**src/rtl/reg_dump_pkg.sv**
```systemverilog
// reg_dump_pkg: shared state enum and framing constants for the register dump reader.
// REG_DUMP_INDEX_EN adds a leading index byte (HDR state) to every register frame.
package reg_dump_pkg;
    localparam int BYTES_PER_WORD = 4;
`ifdef REG_DUMP_INDEX_EN
    localparam int FRAME_LEN = BYTES_PER_WORD + 1;
    typedef enum logic [2:0] {IDLE, LOAD, HDR, SEND, FIN} state_e;
`else
    localparam int FRAME_LEN = BYTES_PER_WORD;
    typedef enum logic [2:0] {IDLE, LOAD, SEND, FIN} state_e;
`endif
endpackage

```
**src/rtl/reg_dump_shifter.sv**
```systemverilog
// reg_dump_shifter: 32-bit snapshot of one register, streamed out little-endian one byte per advance.
module reg_dump_shifter
    import reg_dump_pkg::*;
(
    input  logic        clk,
    input  logic        rst,
    input  logic        load_i,
    input  logic        adv_i,
    input  logic [31:0] data_i,
    output logic [7:0]  byte_o,
    output logic        last_o
);
    localparam int CW = $clog2(BYTES_PER_WORD);
    logic [31:0]   shadow_q;
    logic [CW-1:0] cnt_q;
    always_ff @(posedge clk) begin
        if (rst) begin
            shadow_q <= '0;
            cnt_q    <= '0;
        end else if (load_i) begin
            shadow_q <= data_i;
            cnt_q    <= '0;
        end else if (adv_i) begin
            cnt_q    <= cnt_q + 1'b1;
        end
    end
    assign byte_o = shadow_q[8*cnt_q +: 8];
    assign last_o = cnt_q == CW'(BYTES_PER_WORD - 1);
endmodule

```
**src/rtl/reg_dump_reader.sv**
```systemverilog
// reg_dump_reader: walks registers FIRST_REG..LAST_REG through one read port and streams them as bytes.
// Define REG_DUMP_INDEX_EN to prefix each 4-byte frame with the register index.
module reg_dump_reader
    import reg_dump_pkg::*;
#(
    parameter int FIRST_REG = 0,
    parameter int LAST_REG  = 31
) (
    input  logic        clk,
    input  logic        rst,
    input  logic        start,
    output logic        busy,
    output logic        done,
    output logic [4:0]  rs_addr,
    input  logic [31:0] rd_data,
    output logic        out_valid,
    input  logic        out_ready,
    output logic [7:0]  out_byte
);
    if (FIRST_REG > LAST_REG || FIRST_REG < 0 || LAST_REG > 31) begin : g_bad_range
        $error("reg_dump_reader: need 0 <= FIRST_REG <= LAST_REG <= 31");
    end
    state_e     state_q, state_d;
    logic [4:0] idx_q, idx_d;
    logic       load, adv, last;
    logic [7:0] sh_byte;
    reg_dump_shifter u_shifter (
        .clk    (clk),
        .rst    (rst),
        .load_i (load),
        .adv_i  (adv),
        .data_i (rd_data),
        .byte_o (sh_byte),
        .last_o (last)
    );
    always_ff @(posedge clk) begin
        if (rst) begin
            state_q <= IDLE;
            idx_q   <= 5'd0;
        end else begin
            state_q <= state_d;
            idx_q   <= idx_d;
        end
    end
    always_comb begin
        state_d = state_q;
        idx_d   = idx_q;
        load    = 1'b0;
        adv     = 1'b0;
        case (state_q)
            IDLE: if (start) begin
                state_d = LOAD;
                idx_d   = 5'(FIRST_REG);
            end
            LOAD: begin
                load = 1'b1;
`ifdef REG_DUMP_INDEX_EN
                state_d = HDR;
`else
                state_d = SEND;
`endif
            end
`ifdef REG_DUMP_INDEX_EN
            HDR: state_d = out_ready ? SEND : HDR;
`endif
            SEND: if (out_ready) begin
                adv = 1'b1;
                if (last) begin
                    state_d = idx_q == 5'(LAST_REG) ? FIN : LOAD;
                    idx_d   = idx_q == 5'(LAST_REG) ? idx_q : idx_q + 5'd1;
                end
            end
            FIN: state_d = IDLE;
            default: state_d = IDLE;
        endcase
    end
    // idx doubles as the registered read address: it already holds the next register at LOAD.
    assign rs_addr = idx_q;
    assign busy    = state_q != IDLE;
    assign done    = state_q == FIN;
`ifdef REG_DUMP_INDEX_EN
    assign out_valid = state_q == SEND || state_q == HDR;
    assign out_byte  = state_q == HDR ? {3'b000, idx_q} : state_q == SEND ? sh_byte : 8'h00;
`else
    assign out_valid = state_q == SEND;
    assign out_byte  = state_q == SEND ? sh_byte : 8'h00;
`endif
endmodule

```
**config.mk**
```make
export PLATFORM = asap7
export DESIGN_NAME = reg_dump_reader
export DESIGN_NICKNAME = d
export VERILOG_FILES = /design/src/rtl/reg_dump_pkg.sv /design/src/rtl/reg_dump_shifter.sv /design/src/rtl/reg_dump_reader.sv
export SDC_FILE = /design/constraint.sdc
export NUM_CORES = 1
export LEC_CHECK = 0
export ABC_CLOCK_PERIOD_IN_PS = 545
export BUFFER_PORTS_ARGS = -buffer_cell BUFx4_ASAP7_75t_R
export CAP_MARGIN = 10
export CORE_MARGIN = 3
export CORE_UTILIZATION = 59
export CORNER = BC
export CTS_CLUSTER_DIAMETER = 50
export DETAILED_ROUTE_END_ITERATION = 12
export MAX_ROUTING_LAYER = M5
export PLACE_DENSITY = 0.92
export SLEW_MARGIN = 20
export SYNTH_ARGS = -nofsm -noshare
export SYNTH_HDL_FRONTEND = slang
export SYNTH_SLANG_ARGS = --single-unit
```
**constraint.sdc**
```tcl
# times in ps, capacitances in fF
create_clock -name clk -period 545 [get_ports clk]
set_input_delay 27.25 -clock clk [delete_from_list [all_inputs] [get_ports clk]]
set_output_delay 27.25 -clock clk [all_outputs]
set_load 2 [all_outputs]
```
==> flow_metrics.env <==
export IMPL_outcome="finished, final reports clean"
export IMPL_vdd_drop_max_mv=1.41
export IMPL_maxSlewViolCount=0
export IMPL_clock_path_buffers=2
export IMPL_worstSetupPathType="flop to primary output"
export IMPL_cts_root_buffer="BUFx2"
export IMPL_htreeDepth=2
export IMPL_multi_input_area_um2=15.1
export IMPL_nets=310
export IMPL_synth_largest_area_cell="DFFHQNx1"
export IMPL_worstPathCellList="NAND2x1 -> OA211x2 -> OA21x2 -> BUFx4"
export IMPL_fillCellCount=254
export IMPL_drive_gt1_share_pct=46.7
export IMPL_diodes=0
export IMPL_cts_resized=0
export IMPL_start_kind="flop"
export IMPL_post_route_period_util_pct=51.6
export IMPL_yosysWarnings=1
export IMPL_hold_depth=3
export IMPL_cap_violations=0
export IMPL_wl_um=675
export IMPL_grt_pass1_vias=2071
export IMPL_synth_distinct_cells=27
export IMPL_power_density_mw_per_mm2=6680
export IMPL_cts_sinks=41
export IMPL_wl_m2_um=269
export IMPL_fp_dieW_um=13.1
export IMPL_syn_area_um2=29.9
export IMPL_dpl_worst_slack_ps=272
export IMPL_setup_tns_ps=0
export IMPL_synth_ff_type="DFFHQNx1"
export IMPL_setup_viol=0
export IMPL_dr_pass1_iters=4
export IMPL_regArea_um2=12.0
export IMPL_grt_max_degree=40
export IMPL_numCtsBuffers=5
export IMPL_cp_max_fo=34
export IMPL_crit_path_top_delay_cell="DFFHQNx1"
export IMPL_core_um2=47.7
export IMPL_reg2reg_to="u_shifter.shadow_q[27]$_SDFFE_PP0P_"
export IMPL_dieArea_um2=172
export IMPL_cp_end_kind="primary output"
export IMPL_clk_pin_slew_ps=27
export IMPL_die_y_um=13.1
export IMPL_worst_slew_pin_slew_ps=207
export IMPL_clock_skew_ps=3.19
export IMPL_gp_congestion=0.587
export IMPL_reg2reg_from="state_q[1]$_SDFFE_PP0P_"
export IMPL_synth_top_area_share_pct=39.9
export IMPL_cp_arrival_ps=254
export IMPL_detail_route_antenna_nets=0
export IMPL_hpwl_um=516
export IMPL_hp_class="input pin to flop"
export IMPL_worstHoldStart="rst"
export IMPL_vias=2253
export IMPL_setup_ws_ps=264
export IMPL_portBuffers=51
export IMPL_m3_length_um=278
export IMPL_ys_async_sr_fraction_pct=0
export IMPL_clock_latency_ps=39
export IMPL_p_leak_nw=23.1
export IMPL_finalHoldViolations=0
export IMPL_cpPeakStageDelay_ps=120
export IMPL_route_detailed_drc=0
export IMPL_synth_most_common_cell="OA211x2"
export IMPL_r2r_cells=3
export IMPL_track_usage_pct=6.05
export IMPL_routedWlPerCell_um=2.08
export IMPL_r2r_slack_ps=271
export IMPL_grt_pass1_wl_mm=1.05
export IMPL_avgSynthCellArea_um2=0.127
export IMPL_first_iter_violations=93
export IMPL_fmax_ghz=3.56
export IMPL_fp_row_count=25
export IMPL_cts_tree="done"
export IMPL_start_util_pct=62.7
export IMPL_syn_inst=236
export IMPL_slew_headroom_pct=35.3
export IMPL_yosys_top_cells_count="OA211x2, DFFHQNx1, NAND2x1"
export IMPL_synth_seq_area_share_pct=39.9
export IMPL_cp_data_required_time_ps=518
export IMPL_area_delta_synth_final_pct=19.2
export IMPL_synth_seq_cells=41
export IMPL_synth_fp_nets=272
export IMPL_holdPathEnd="rs_addr[0]$_SDFFE_PP0P_"
export IMPL_rsz0062_at_grt="false"
export IMPL_overflow=0
export IMPL_pin_count=52
export IMPL_synthTopCellsByArea="DFFHQNx1, OA211x2, NAND2x1"
export IMPL_routed_via_density=6.95
export IMPL_hold_ws_ps=10.3
export IMPL_m4_length_um=91
export IMPL_min_period_ps=281
[state kept, by name, indices dropped and copies added (netlist names)]
signal and cells:
state_q 2, u_shifter.shadow_q 32, u_shifter.cnt_q 2, rs_addr 5
[metrics by stage]
step           instance area (um2)  utilization, %  instances  power (mW)
6_report                      35.7            74.7        324       0.238
5_1_grt                       35.7            74.7        324       0.244
4_1_cts                       35.7            74.7        324       0.238
3_5_place_dp                  35.1            73.4        316       0.187
3_3_place_gp                  35.1            73.4        316       0.187
2_1_floorplan                 29.9               -        236       0.174
[layer usage]
metal / vias to the layer above / share of wire, % / global-route usage (%)
M4: 28 / 13 / 2.61
M1: 900 / - / -
M3: 179 / 41 / 7.91
M5: 0 / 5.3 / 1.76
M7: - / 0 / -
M6: 0 / 0 / -
M2: 1146 / 40 / 10.6
[power breakdown]
| group | leakage [nW] | internal [mW] | switching [mW] |
|---|---|---|---|
| Clock | 0.348 | 0.0192 | 0.0358 |
| Combinational | 16.0 | 0.0309 | 0.0204 |
| Sequential | 6.69 | 0.124 | 0.00825 |
[layout make-up]
class,instances,area share (%)
Clock buffer,7,1.55
Timing Repair Buffer,53,15.0
Sequential cell,41,33.5
Inverter,27,3.43
Tap cell,50,4.08
Multi-Input combinational cell,146,42.4
[what timing repair did]
| item | CTS | global route |
|---|---|---|
| hold endpoints to repair | 2 | 0 |
| setup endpoints to repair | 0 | 0 |
| hold buffers | 1 | 0 |
| setup buffers | 0 | 0 |
[placed cells by master (no fill, tap or decap), types with 4 or more instances in the layout]
cell | synthesis | layout
BUFx4 | 0 | 51
OA211x2 | 50 | 50
DFFHQNx1 | 41 | 41
NAND2x1 | 39 | 39
INVx1 | 25 | 25
AO21x1 | 21 | 21
OA21x2 | 8 | 8
BUFx2 | 20 | 7
NOR2x1 | 4 | 4
AND3x1 | 4 | 4
[worst max-delay path by stage]
stage	startpoint	endpoint	slack, ps	cells after the start
CTS	u_shifter.cnt_q[0]$_SDFFE_PP0P_	out_byte[1]	268	3
global placement	state_q[1]$_SDFFE_PP0P_	u_shifter.shadow_q[22]$_SDFFE_PP0P_	276	4
finish	u_shifter.cnt_q[0]$_SDFFE_PP0P_	out_byte[6]	264	4
detailed placement	state_q[1]$_SDFFE_PP0P_	u_shifter.shadow_q[23]$_SDFFE_PP0P_	272	4
floorplan	rs_addr[2]$_SDFFE_PP0P_	rs_addr[1]$_SDFFE_PP0P_	365	5
global route	u_shifter.cnt_q[0]$_SDFFE_PP0P_	out_byte[2]	258	3
[worst max-delay path, delay by kind of cell (launching register included)]
family	cells	cell delay, ps
buf+inv	1	19
simple gates	1	13
flops	1	120
compound gates	2	50
[cells by family (layout without fill, tap and decap cells)]
family,count (synthesis),after routing,share of synthesized area [%]
buffers and inverters,49,87,9.54
AO/OA/AOI/OAI,87,87,31.9
flip-flops,41,41,39.9
AND/OR/NAND/NOR,59,59,18.6
Note: power is estimated with default switching activity, not from simulation.
